[config.mk]
export PLATFORM = asap7
export DESIGN_NAME = tx_frame_ctrl
export DESIGN_NICKNAME = d
export VERILOG_FILES = /design/src/rtl/tx_frame_ctrl.sv
export SDC_FILE = /design/constraint.sdc
export NUM_CORES = 1
export LEC_CHECK = 0
export BUFFER_PORTS_ARGS = -buffer_cell BUFx2_ASAP7_75t_R
export CORE_ASPECT_RATIO = 1.4
export CORE_MARGIN = 2.5
export CORE_UTILIZATION = 46
export CORNER = BC
export DETAILED_ROUTE_END_ITERATION = 8
export PLACE_DENSITY = 0.79
export SETUP_SLACK_MARGIN = 20.0
export SLEW_MARGIN = 20
export SYNTH_ARGS = -nofsm -noshare
export SYNTH_HDL_FRONTEND = slang
export SYNTH_SLANG_ARGS = --single-unit
[constraint.sdc]
# times in ps, capacitances in fF
create_clock -name i_clk -period 290 [get_ports i_clk]
set_clock_uncertainty 5 [all_clocks]
set_input_delay 58 -clock i_clk [delete_from_list [all_inputs] [get_ports i_clk]]
set_output_delay 58 -clock i_clk [all_outputs]
set_load 10 [all_outputs]
[src/rtl/tx_frame_ctrl.sv]
// tx_frame_ctrl: frame sequencer in front of the DCSK TX core.
// Sends PREAMBLE_LEN preamble words, then a payload pulled by valid/ready,
// waits for the core to drain and holds a guard gap before signalling done.
module tx_frame_ctrl #(
    parameter int               MSG_W         = 8,
    parameter int               CTR_W         = 10,
    parameter int               LEN_W         = 8,
    parameter int               PREAMBLE_LEN  = 2,
    parameter logic [MSG_W-1:0] PREAMBLE_WORD = 8'hAA,
    parameter int               GUARD_CYCLES  = 16
) (
    input  logic             i_clk,
    input  logic             i_rst,
    input  logic             i_start,
    input  logic [LEN_W-1:0] i_frame_len,
    input  logic [CTR_W-1:0] i_cfg_wrap,
    input  logic             i_abort,
    input  logic [MSG_W-1:0] i_data,
    input  logic             i_data_valid,
    output logic             o_data_ready,
    input  logic             i_core_load,
    input  logic             i_core_sending,
    output logic             o_core_send,
    output logic [MSG_W-1:0] o_core_msg,
    output logic [CTR_W-1:0] o_core_wrap,
    output logic             o_busy,
    output logic             o_done,
    output logic             o_underrun
);

    typedef enum logic [2:0] {
        S_IDLE,
        S_PRE,
        S_PAY,
        S_DRAIN,
        S_GUARD
    } state_t;

    localparam int               GW    = (GUARD_CYCLES > 2) ? $clog2(GUARD_CYCLES) : 1;
    localparam logic [GW-1:0]    GLAST = GW'((GUARD_CYCLES > 0) ? GUARD_CYCLES - 1 : 0);
    localparam logic [LEN_W-1:0] PLAST = LEN_W'((PREAMBLE_LEN > 0) ? PREAMBLE_LEN - 1 : 0);

    state_t           r_state;
    state_t           w_next;
    logic             r_staged_valid;
    logic [MSG_W-1:0] r_core_msg;
    logic [CTR_W-1:0] r_core_wrap;
    logic [LEN_W-1:0] r_len;
    logic [LEN_W-1:0] r_fetch_left;
    logic [LEN_W-1:0] r_pre_cnt;
    logic [LEN_W-1:0] r_sent_cnt;
    logic [GW-1:0]    r_guard_cnt;
    logic             r_underrun;
    logic             r_sending_d;

    logic w_active;
    logic w_consume;
    logic w_abort;
    logic w_underrun;
    logic w_last_pre;
    logic w_fetch;
    logic w_accept;
    logic w_guard_done;

    assign w_active     = (r_state == S_PRE) || (r_state == S_PAY);
    assign o_core_send  = r_staged_valid && w_active;
    assign w_consume    = i_core_load && o_core_send;
    assign w_abort      = i_abort && w_active;
    assign w_underrun   = (r_state == S_PAY) && r_sending_d && !i_core_sending;
    assign w_last_pre   = (r_state == S_PRE) && (r_pre_cnt == PLAST);
    // Abort and underrun both drop the staged word, so nothing may be fetched in that cycle.
    assign o_data_ready = (r_fetch_left != '0) && (!r_staged_valid || w_consume)
                          && ((r_state == S_PAY) || w_last_pre) && !w_abort && !w_underrun;
    assign w_fetch      = i_data_valid && o_data_ready;
    assign w_accept     = (r_state == S_IDLE) && i_start && (i_frame_len != '0);
    assign w_guard_done = (r_state == S_GUARD) && ((GUARD_CYCLES == 0) || (r_guard_cnt == GLAST));

    assign o_core_msg  = r_core_msg;
    assign o_core_wrap = r_core_wrap;
    assign o_busy      = (r_state != S_IDLE);
    assign o_done      = w_guard_done;
    assign o_underrun  = r_underrun;

    // Next-state decode; abort takes priority over underrun and over any consume.
    always_comb begin
        w_next = r_state;
        case (r_state)
            S_IDLE:  if (w_accept) w_next = (PREAMBLE_LEN > 0) ? S_PRE : S_PAY;
            S_PRE: begin
                if (w_abort)                              w_next = S_DRAIN;
                else if (w_consume && r_pre_cnt == PLAST) w_next = S_PAY;
            end
            S_PAY: begin
                if (w_abort)                                         w_next = S_DRAIN;
                else if (w_underrun)                                 w_next = S_GUARD;
                else if (w_consume && r_sent_cnt == r_len - 1'b1)    w_next = S_DRAIN;
            end
            S_DRAIN: if (!i_core_sending) w_next = S_GUARD;
            S_GUARD: if (w_guard_done)    w_next = S_IDLE;
            default: w_next = S_IDLE;
        endcase
    end

    // State register, staging register, counters and sticky status.
    always_ff @(posedge i_clk) begin
        if (i_rst) begin
            r_state        <= S_IDLE;
            r_staged_valid <= 1'b0;
            r_core_msg     <= '0;
            r_core_wrap    <= '0;
            r_len          <= '0;
            r_fetch_left   <= '0;
            r_pre_cnt      <= '0;
            r_sent_cnt     <= '0;
            r_guard_cnt    <= '0;
            r_underrun     <= 1'b0;
            r_sending_d    <= 1'b0;
        end else begin
            r_state     <= w_next;
            r_sending_d <= i_core_sending;

            if (r_state == S_GUARD && !w_guard_done) r_guard_cnt <= r_guard_cnt + 1'b1;
            else                                      r_guard_cnt <= '0;

            if (w_accept) begin
                r_len        <= i_frame_len;
                r_core_wrap  <= i_cfg_wrap;
                r_underrun   <= 1'b0;
                r_fetch_left <= i_frame_len;
                r_pre_cnt    <= '0;
                r_sent_cnt   <= '0;
                if (PREAMBLE_LEN > 0) begin
                    r_core_msg     <= PREAMBLE_WORD;
                    r_staged_valid <= 1'b1;
                end
            end else if (w_abort || w_underrun) begin
                r_staged_valid <= 1'b0;
                r_underrun     <= 1'b1;
            end else begin
                // A refill in the consume cycle keeps the stage full with no bubble.
                if (w_fetch) begin
                    r_core_msg     <= i_data;
                    r_staged_valid <= 1'b1;
                    r_fetch_left   <= r_fetch_left - 1'b1;
                end else if (w_consume) begin
                    if (r_state == S_PRE && r_pre_cnt != PLAST) begin
                        r_core_msg <= PREAMBLE_WORD;
                    end else begin
                        r_staged_valid <= 1'b0;
                    end
                end
                if (w_consume && r_state == S_PRE) r_pre_cnt  <= r_pre_cnt + 1'b1;
                if (w_consume && r_state == S_PAY) r_sent_cnt <= r_sent_cnt + 1'b1;
            end
        end
    end

endmodule

; Yosys cells after proc, flatten, opt, wreduce, memory -nomap -nowiden
; Index checks and enable logic that the tools add are counted.
[classes]
n_eq_ne = 15
n_reduce_logical = 48
bitwise = 2
n_mux = 22
n_addsub = 5
[op_table]
columns = operator, n
row1 = 2-to-1 mux 8 bit, 8
row2 = 2-to-1 mux 3 bit, 8
row3 = logical AND 1 bit, 20
row4 = "adder 8 x 1 -> 8 bit, second input constant", 2
row5 = nonzero test 8 bit, 2
row6 = "subtractor 8 x 1 -> 8 bit, second input constant", 2
row7 = case mux 3 bit (5 select lines), 1
row8 = nonzero test 3 bit, 3
row9 = "== test 8 x 1 -> 1 bit, second input constant", 1
row10 = == test 8 bit, 1
row11 = "inequality test 2 bit, second input constant", 4
row12 = "inequality test 8 x 1 -> 1 bit, second input constant", 1
row13 = AND reduction 2 bit, 4
row14 = "== test 3 x 2 -> 1 bit, second input constant", 2
row15 = AND reduction 3 bit, 2
row16 = nonzero test 2 bit, 3
row17 = logical NOT 1 bit, 5
row18 = 2-to-1 mux 1 bit, 5
row19 = AND reduction 5 bit, 1
row20 = "adder 4 x 1 -> 4 bit, second input constant", 1
row21 = "== test 4 bit, second input constant", 1
row22 = logical OR 1 bit, 4
row23 = "inequality test 4 x 3 -> 1 bit, second input constant", 1
row24 = "inequality test 4 bit, second input constant", 1
row25 = other kinds (7), 9
[word_totals]
elab_cells = 104
output_inout_bits = 23
regBits = 60

; Depth between registers and ports, before layout
; Gate-level depths: netlist (run 1).
[depth]
depth_word = 13
mapped_depth = 8

; Least setup slack after synthesis (run 1)
; No wires, ideal clock.
[synth_path]
kind = input port to flip-flop
start = input port i_abort
end = register r_pre_cnt[7]
path_buffers = 1
t_required_ps = 270.0
stages = 7
t_arrival_ps = 235.0
path_slack_ps = 35.0
cell_sequence = OR2x2 > OR5x1 > OR4x1 > BUFx2 > OR5x1 > XOR2x2 > AND2x2
[synth_via]
elab_chain_cells = 4
[synth_lines]
columns = element, line_no
row1 = start: declaration, 17  ; input logic i_abort,
row2 = logical AND 1 bit, 68  ; assign w_abort = i_abort && w_active;
row3 = logical OR 1 bit, 136  ; end else if (w_abort || w_underrun) begin
row4 = NOT 1 bit (no line), -
row5 = AND reduction 2 bit (no line), -
row6 = end signal: assignment, 152  ; if (w_consume && r_state == S_PRE) r_pre_cnt <= r_pre_cnt + 1'b1;
row7 = end: declaration, 50  ; logic [LEN_W-1:0] r_pre_cnt;
; No other way between the ends.
; A chain may end at the register's enable or synchronous reset.

; Final worst setup path (run 1)
[layout_path]
start = register r_state[1]
end = output port o_data_ready
[layout_via]
elab_chain_cells = 9
[layout_lines]
columns = element, line_no
row1 = start: declaration, 43  ; state_t r_state;
row2 = start signal: assignment, 119  ; r_state <= w_next;
row3 = == test 3 x 1 -> 1 bit / == test 3 x 2 -> 1 bit (equally long branches), -
row4 = logical OR 1 bit, 65  ; assign w_active = (r_state == S_PRE) || (r_state == S_PAY);
row5 = logical AND 1 bit, 66  ; assign o_core_send = r_staged_valid && w_active;
row6 = logical AND 1 bit, 67  ; assign w_consume = i_core_load && o_core_send;
row7 = logical OR 1 bit, 72  ; assign o_data_ready = (r_fetch_left != '0) && (!r_staged_valid || w_consume)
row8 = logical AND 1 bit, 72
row9 = logical AND 1 bit (2 in a row), 73  ; && ((r_state == S_PAY) || w_last_pre) && !w_abort && !w_underrun;
row10 = logical AND 1 bit (*), 73
row11 = end: declaration, 20  ; output logic o_data_ready,
; Mark *: on every way between the ends. The rest lies on a longest branch, timed or not.

==> flow_summary.yaml, run 1 <==
setup_path:
  crit_family: "flip-flops"
  cp_num_buf_inv: 1
  worstPathMaxFanout: 5
  required_ps: 227
  worst_path_largest_cell_delay_ps: 48
  cp-start-kind: "flop"
  slowest_stage: "DFFHQNx2"
  critPathArrivalTime_ps: 208
  ff2ff_path_depth: 8
  endpoint_kind: "output port"
  path_cells: "XOR2x2 -> OA211x2 -> OA21x2 -> AND3x1 -> BUFx6f"
  cp.depth: 5
  path_class: "flop to output port"
die:
  die_w_um: 13.5
  rows: 43
  design.die.area_um2: 227
  core_area_um2: 97.8
  initial_utilization_pct: 47.2
  die_y_um: 16.9
  io_pins: 56
global_route:
  grt_overflow: 0
  grt_pass1_wl_mm: 1.48
  grt_max_degree: 30
  grt_use_total_pct: 4.97
  grt_pass1_vias: 3285
clock_network:
  clk_latency_ps: 45
  cts_max_path_buffers: 2
  clock_sinks: 60
  path_clk_slew_ps: 15
  htreeDepth: 3
  cts_buffers: 9
  clock-root-buffer: "BUFx4"
  tritoncts: "done"
yosys:
  synth-main-ff-cell: "DFFHQNx1"
  synthArstFlopShare_pct: 0
  synth_cells: 362
  ys_types: 28
  postSynthNetCount: 395
  synth_seq_cells: 60
  ys_warn_count: 1
  ys_seq_area_share_pct: 37.9
  synthTopCellsByArea: "DFFHQNx1 38%, OA211x2 6.3%, AND3x1 5.7%, AND2x2 4.4%, INVx1 4.3%"
  synth_top_area_cell: "DFFHQNx1"
  ys_top_cells_by_count: "60 x DFFHQNx1, 45 x INVx1, 30 x AND3x1"
  synthesis.area_um2: 46.2
  yosysMostFrequentCell: "DFFHQNx1"
  post_synth.cell_area_avg_um2: 0.128
  synth.top_cell.area_share_pct: 37.9
power_and_ir_drop:
  max-vdd-ir-drop_uv: 6360
  p_comb_share_pct: 44.4
  p_per_area_nw_per_um2: 22100
  swShare_pct: 36.0
  p_switching_mw: 0.435
  sequentialPowerShare_pct: 35.4
  internal_power_mw: 0.771
  p_clk_share_pct: 20.1
  leakagePower_nw: 35.7
sta:
  period_share_pct: 93.3
  timing.slew.headroom_pct: 76.5
  tns_ps: 0
  hold_violations: 0
  rsz0062_at_grt: "yes"
  setup_violations: 0
  clock.fmax_mhz: 3700
  min_period_ps: 271
  worstMarginPinSlew_ps: 75.3
  maxSlewViolCount: 0
hold_path:
  min_path_type: "input pin to flop"
  hold_depth: 2
detailed_routing:
  top_layer: "M5"
  remaining_drc_errors: 0
  antenna_left: 0
  wl_m3_um: 440
  route.m4.wl_um: 122
  wl_um: 941
  vias: 3425
  wl_m2_um: 316
  drtIter0Drc: 137
  wire_per_inst_um: 1.83
  post_drt_via_cell_ratio: 6.65
  drt_pass1_iterations: 3
finish:
  antenna_cells: 0
  nets: 457
  seq_area_um2: 17.5
  post-route-cell-area_um2: 54.6
  area_growth_pct: 18.1
  drive_above_1_share_pct: 45.2
  multi_input_area_um2: 25.3
  n_fill_cell: 517
placed_design:
  gp_congestion: 0.550
  place_hpwl_um: 738
  numPortBuffers: 55
  placed_area_um2: 51.7
run_status:
  run_status: "completed"
run:
  maxCapViolations: 0
-- layer usage --
| metal | vias up | global-route usage (%) |
|---|---|---|
| M5 | 0 | 2.72 |
| M7 | - | 0 |
| M4 | 52 | 2.76 |
| M3 | 207 | 9.72 |
| M1 | 1379 | - |
| M2 | 1787 | 9.16 |
| M6 | 0 | 0 |
-- what timing repair did --
action	4_1_cts	5_1_grt
gates resized for setup	6	2
setup buffers	7	3
cloned	0	0
setup endpoints to repair	1	1
pin swaps	2	2
hold buffers	0	0
-- placed cells by master, fill, tap and decap left out, types with 4 or more instances in the layout --
cell / instances
AND3x1: 30
NAND2x1: 18
AOI21x1: 5
XNOR2x2: 10
AND2x2: 23
AO32x1: 4
OA21x2: 15
OR2x2: 16
OR3x1: 13
XOR2x2: 11
AND4x1: 13
BUFx2: 57
AO21x1: 5
NOR2x1: 9
INVx1: 45
OAI21x1: 10
OR4x1: 9
DFFHQNx1: 57
AOI211x1: 5
OR5x1: 7
BUFx3: 15
OA211x2: 25
BUFx4: 9
-- kinds of logic after synthesis --
logic type	count (synthesis)	share of synthesized area (%)
AND/OR/NAND/NOR	143	28.5
flip-flops	60	37.9
AO/OA/AOI/OAI	71	18.1
XOR/XNOR	22	7.67
buffers and inverters	66	7.89
-- worst paths after layout --
kind | from | to | slack, ps
setup reg to reg | r_state[1] | r_sent_cnt[7] | 27
hold / removal | i_core_sending | r_sending_d | 24
hold reg to reg | r_guard_cnt[3] | r_guard_cnt[3] | 31
setup / recovery | r_state[1] | o_data_ready | 19
-- sequential cells by signal (all words and copies together) (netlist names) --
signal	cells
o_core_msg	8
o_core_wrap	10
o_underrun	1
r_fetch_left	8
r_guard_cnt	4
r_len	8
r_pre_cnt	8
r_sending_d	1
r_sent_cnt	8
r_staged_valid	1
r_state	3
-- layout make-up --
cell class | count | area share, %
timing repair buffer | 71 | 10.1
clock buffer | 16 | 3.15
inverter | 46 | 3.71
tap | 86 | 4.59
sequential | 60 | 32.1
multi-input combinational | 236 | 46.3
-- stage by stage --
step           power [mW]  std cells  utilization, %  hold slack (ps)  setup slack (ps)
3_5_place_dp        0.954        489            52.8             30.9              25.9
6_report             1.21        515            55.8             23.7              19.4
2_1_floorplan       0.890        362               -             29.6              35.0
4_1_cts              1.20        512            55.5             23.6              17.3
3_3_place_gp        0.949        489            52.8             30.6              26.5
5_1_grt              1.24        515            55.8             22.5              13.3
-- power groups by stage --
stage	sequential, mW	combinational [mW]	clock [mW]
2_1_floorplan	0.432	0.458	0
3_3_place_gp	0.441	0.508	0
3_5_place_dp	0.442	0.512	0
4_1_cts	0.428	0.526	0.245
5_1_grt	0.430	0.555	0.255
6_report	0.427	0.536	0.243
Power figures use the tool's default switching activity.
==> run 2: changes to the inputs <==
- CORE_ASPECT_RATIO: 1.4 -> 0.7
==> flow_summary.yaml, run 2 (synthesized netlist as in run 1, its figures left out) <==
finish:
  antenna_cells: 0
  n_fill_cell: 511
  seq_area_um2: 17.5
  largest_reg_flops: 10
  drive_above_1_share_pct: 45.1
  multi_input_area_um2: 25.4
  most-common-layout-cells: "58 x DFFHQNx1, 57 x BUFx2, 45 x INVx1"
  nets: 457
  layout_commonest_cell: "DFFHQNx1"
  area_growth_pct: 17.0
sta:
  clock.fmax_mhz: 3710
  setup_violations: 0
  rsz0062_at_grt: "yes"
  timing.slew.headroom_pct: 75.1
  min_period_ps: 269
  worstMarginPinSlew_ps: 79.7
  period_share_pct: 92.9
  hold_violations: 0
  tns_ps: 0
  maxSlewViolCount: 0
global_route:
  grt_overflow: 0
  grt_max_degree: 30
  grt_pass1_vias: 3159
  grt_pass1_wl_mm: 1.54
  grt_use_total_pct: 5.21
setup_path:
  required_ps: 227
  r2r_start: "r_state[1]"
  cp-start-kind: "flop"
  critPathArrivalTime_ps: 206
  endpoint_kind: "output port"
  crit_start: "r_state[1]"
  r2r-end: "r_sent_cnt[7]"
  endpoint: "o_data_ready"
  path_class: "flop to output port"
  reg2reg_slack_ps: 31
  ff2ff_path_depth: 7
  worstPathMaxFanout: 4
die:
  io_pins: 56
  core_area_um2: 96.7
  rows: 30
  die_y_um: 13.4
  initial_utilization_pct: 47.8
  die_w_um: 17.0
  design.die.area_um2: 227
detailed_routing:
  post_drt_via_cell_ratio: 7.01
  vias: 3419
  antenna_left: 0
  drtIter0Drc: 81
  wire_per_inst_um: 1.99
  wl_um: 972
  remaining_drc_errors: 0
  wl_m2_um: 402
  route.m4.wl_um: 123
  drt_pass1_iterations: 3
  wl_m3_um: 395
  top_layer: "M5"
clock_network:
  clock_sinks: 60
  cts_max_path_buffers: 2
  htreeDepth: 3
  path_clk_slew_ps: 15
  tritoncts: "done"
  hold_buffers: 0
  cts_buffers: 9
  clock-root-buffer: "BUFx4"
  clk_latency_ps: 46
placed_design:
  numPortBuffers: 55
  gp_congestion: 0.546
  place_hpwl_um: 733
power_and_ir_drop:
  internal_power_mw: 0.797
  sequentialPowerShare_pct: 34.6
  leakagePower_nw: 35.8
  total_power_mw: 1.23
  p_switching_mw: 0.436
  max-vdd-ir-drop_uv: 4750
  p_comb_share_pct: 43.9
  swShare_pct: 35.3
  p_per_area_nw_per_um2: 22800
  p_clk_share_pct: 21.5
run:
  maxCapViolations: 0
run_status:
  run_status: "completed"
hold_path:
  min_path_type: "input pin to flop"
==> run 2: final cells by class <==
| cell class | count | area share (%) |
|---|---|---|
| Timing Repair Buffer | 71 | 10.3 |
| Clock buffer | 15 | 3.40 |
| Tap cell | 60 | 3.24 |
| Inverter | 46 | 3.75 |
| Sequential cell | 60 | 32.4 |
| Multi-Input combinational cell | 236 | 46.9 |
==> run 2: what timing repair did <==
item,in CTS,in global routing
setup buffers,7,3
pin swaps,5,2
endpoints found under the setup margin,1,1
gates resized for setup,9,1
==> run 2: metrics by stage <==
stage / instance area (um^2) / utilization (%) / instances / hold WS (ps) / worst slack [ps]
6_report: 54.0 / 55.9 / 488 / 22.5 / 20.5
5_1_grt: 54.0 / 55.9 / 488 / 21.4 / 14.4
4_1_cts: 53.7 / 55.5 / 485 / 22.3 / 19.6
3_5_place_dp: 50.9 / 52.6 / 463 / 30.9 / 23.1
3_3_place_gp: 50.9 / 52.6 / 463 / 30.4 / 26.1
2_1_floorplan: 46.2 / - / 362 / 29.6 / 35.0
==> run 2: metal layers <==
metal / track usage, % / vias up
M1: - / 1379
M2: 11.8 / 1837
M3: 8.63 / 172
M4: 3.18 / 31
M5: 2.08 / 0
M6: 0 / 0
M7: 0 / -
==> run 2: how the worst min path moves through the flow <==
stage                         from        endpoint  slack, ps  cells after the start
global placement    r_guard_cnt[3]  r_guard_cnt[3]         30                      1
finish              i_core_sending     r_sending_d         23                      2
CTS                 i_core_sending     r_sending_d         22                      2
detailed placement  r_guard_cnt[3]  r_guard_cnt[3]         31                      1
global route        i_core_sending     r_sending_d         21                      2
floorplan           r_guard_cnt[3]  r_guard_cnt[3]         30                      1
==> run 2: worst max-delay path, cell delays in order (launching register included) <==
cell,delay (ps)
DFFHQNx2,50
XOR2x2,31
OA211x2,21
OA21x2,17
AND3x1,20
BUFx6f,17
==> run 2: power groups by stage <==
stage | logic, mW | clock network, mW | registers (mW)
after CTS | 0.532 | 0.268 | 0.427
after floorplan | 0.458 | 0 | 0.432
after detailed placement | 0.507 | 0 | 0.444
final | 0.541 | 0.265 | 0.427
after global routing | 0.564 | 0.277 | 0.430
after global placement | 0.503 | 0 | 0.443
==> run 3: changes to the inputs <==
--- a/constraint.sdc
+++ b/constraint.sdc
@@ -4,3 +4,3 @@
 set_input_delay 58 -clock i_clk [delete_from_list [all_inputs] [get_ports i_clk]]
 set_output_delay 58 -clock i_clk [all_outputs]
-set_load 10 [all_outputs]
+set_load 5 [all_outputs]
==> flow_summary.yaml, run 3 (synthesized netlist as in run 1, its figures left out) <==
finish:
  area_growth_pct: 17.1
  layout_commonest_cell: "DFFHQNx1"
  multi_input_area_um2: 25.4
  drive_above_1_share_pct: 45.3
  antenna_cells: 0
  n_fill_cell: 504
  post-route-cell-area_um2: 54.1
  seq_area_um2: 17.5
  utilization_pct: 56.0
  largest_reg_flops: 10
  instances_no_fill: 490
  nets: 459
  most-common-layout-cells: "58 x DFFHQNx1, 56 x BUFx2, 45 x INVx1"
detailed_routing:
  remaining_drc_errors: 0
  drt_pass1_iterations: 3
  drtIter0Drc: 71
  antenna_left: 0
  post_drt_via_cell_ratio: 6.98
  wire_per_inst_um: 1.99
  vias: 3419
  wl_um: 975
setup_path:
  endpoint_kind: "output port"
  cp-start-kind: "flop"
  worst_path_largest_cell_delay_ps: 50
  required_ps: 227
  worstPathMaxFanout: 4
  critPathArrivalTime_ps: 203
  slowest_stage: "DFFHQNx2"
  crit_family: "flip-flops"
  cp_num_buf_inv: 1
  path_class: "flop to output port"
  path_cells: "XOR2x2 -> OA211x2 -> OA21x2 -> AND3x1 -> BUFx3"
sta:
  period_share_pct: 91.6
  setup_violations: 0
  rsz0062_at_grt: "yes"
  tns_ps: 0
  hold-worst-slack_ps: 23.1
  timing.slew.headroom_pct: 76.5
  hold_violations: 0
  worstMarginPinSlew_ps: 75.1
  clock.fmax_mhz: 3760
  min_period_ps: 266
  maxSlewViolCount: 0
clock_network:
  path_clk_slew_ps: 15
  clk_latency_ps: 45
  cts_buffers: 9
  hold_buffers: 0
  clock-root-buffer: "BUFx4"
  htreeDepth: 3
  tritoncts: "done"
  clock_sinks: 60
  cts_max_path_buffers: 2
power_and_ir_drop:
  max-vdd-ir-drop_uv: 4460
  p_per_area_nw_per_um2: 21800
  p_comb_share_pct: 42.3
  swShare_pct: 33.2
  p_clk_share_pct: 21.4
  sequentialPowerShare_pct: 36.2
  leakagePower_nw: 35.9
  p_switching_mw: 0.392
  internal_power_mw: 0.790
global_route:
  grt_pass1_wl_mm: 1.53
  grt_overflow: 0
  globalRoutem4Util_pct: 3.11
  m2_usage_pct: 11.8
  grt_max_degree: 30
  grt_pass1_vias: 3136
  globalRoutem3Util_pct: 8.69
  grt_use_total_pct: 5.20
  top_usage_layer: "M2"
die:
  core_area_um2: 96.7
  die_y_um: 13.4
  rows: 30
  io_pins: 56
  design.die.area_um2: 227
  die_w_um: 17.0
  initial_utilization_pct: 47.8
placed_design:
  numPortBuffers: 55
  gp_congestion: 0.540
  dpl.cell_count: 463
  place_hpwl_um: 742
  placed_area_um2: 50.9
hold_path:
  min_path_type: "input pin to flop"
run_status:
  run_status: "completed"
run:
  maxCapViolations: 0
run 3: layer usage:
| metal | vias up | wire length [um] |
|---|---|---|
| M2 | 1811 | 397 |
| M1 | 1382 | - |
| M6 | 0 | 0 |
| M3 | 195 | 405 |
| M5 | 0 | 52 |
| M7 | - | 0 |
| M4 | 31 | 120 |
run 3: final timing paths:
kind | slack (ps) | depth (start not counted) | start | endpoint
worst max-delay path | 24 | 5 | r_state[1] | o_data_ready
worst min register to register | 31 | 1 | r_guard_cnt[3] | r_guard_cnt[3]
worst max register to register | 30 | 7 | r_state[1] | r_sent_cnt[7]
worst min-delay path | 23 | 2 | i_core_sending | r_sending_d
run 3: metrics by stage:
step | power [mW] | worst slack (ps)
CTS | 1.16 | 20.0
detailed placement | 0.906 | 23.8
global route | 1.22 | 17.8
global placement | 0.900 | 26.0
floorplan | 0.844 | 35.0
finish | 1.18 | 24.3
run 3: worst reg2reg max path, delay by kind of cell (launching register included):
kind | cells | stage delay [ps]
xor gates and xnor gates | 2 | 41
buffers and inverters | 1 | 22
and+or+nand+nor | 4 | 135
DFF | 1 | 50
run 3: area by class of cell:
type                    instances  area share, %
repair buffers                 73           10.5
inverters                      46           3.75
flip-flops and latches         60           32.4
clock buffers                  15           3.26
well taps                      60           3.23
multi-input cells             236           46.9
run 3: repair_timing:
item / CTS / global route
endpoints found under the setup margin: 1 / 1
gates resized for setup: 4 / 4
setup buffers: 4 / 8
pin swaps: 3 / 3
run 3: power by group through the flow:
stage	clock, mW	sequential, mW	combinational (mW)
CTS	0.257	0.428	0.476
finish	0.253	0.428	0.500
detailed placement	0	0.444	0.462
global route	0.266	0.431	0.522
global placement	0	0.443	0.457
floorplan	0	0.432	0.412
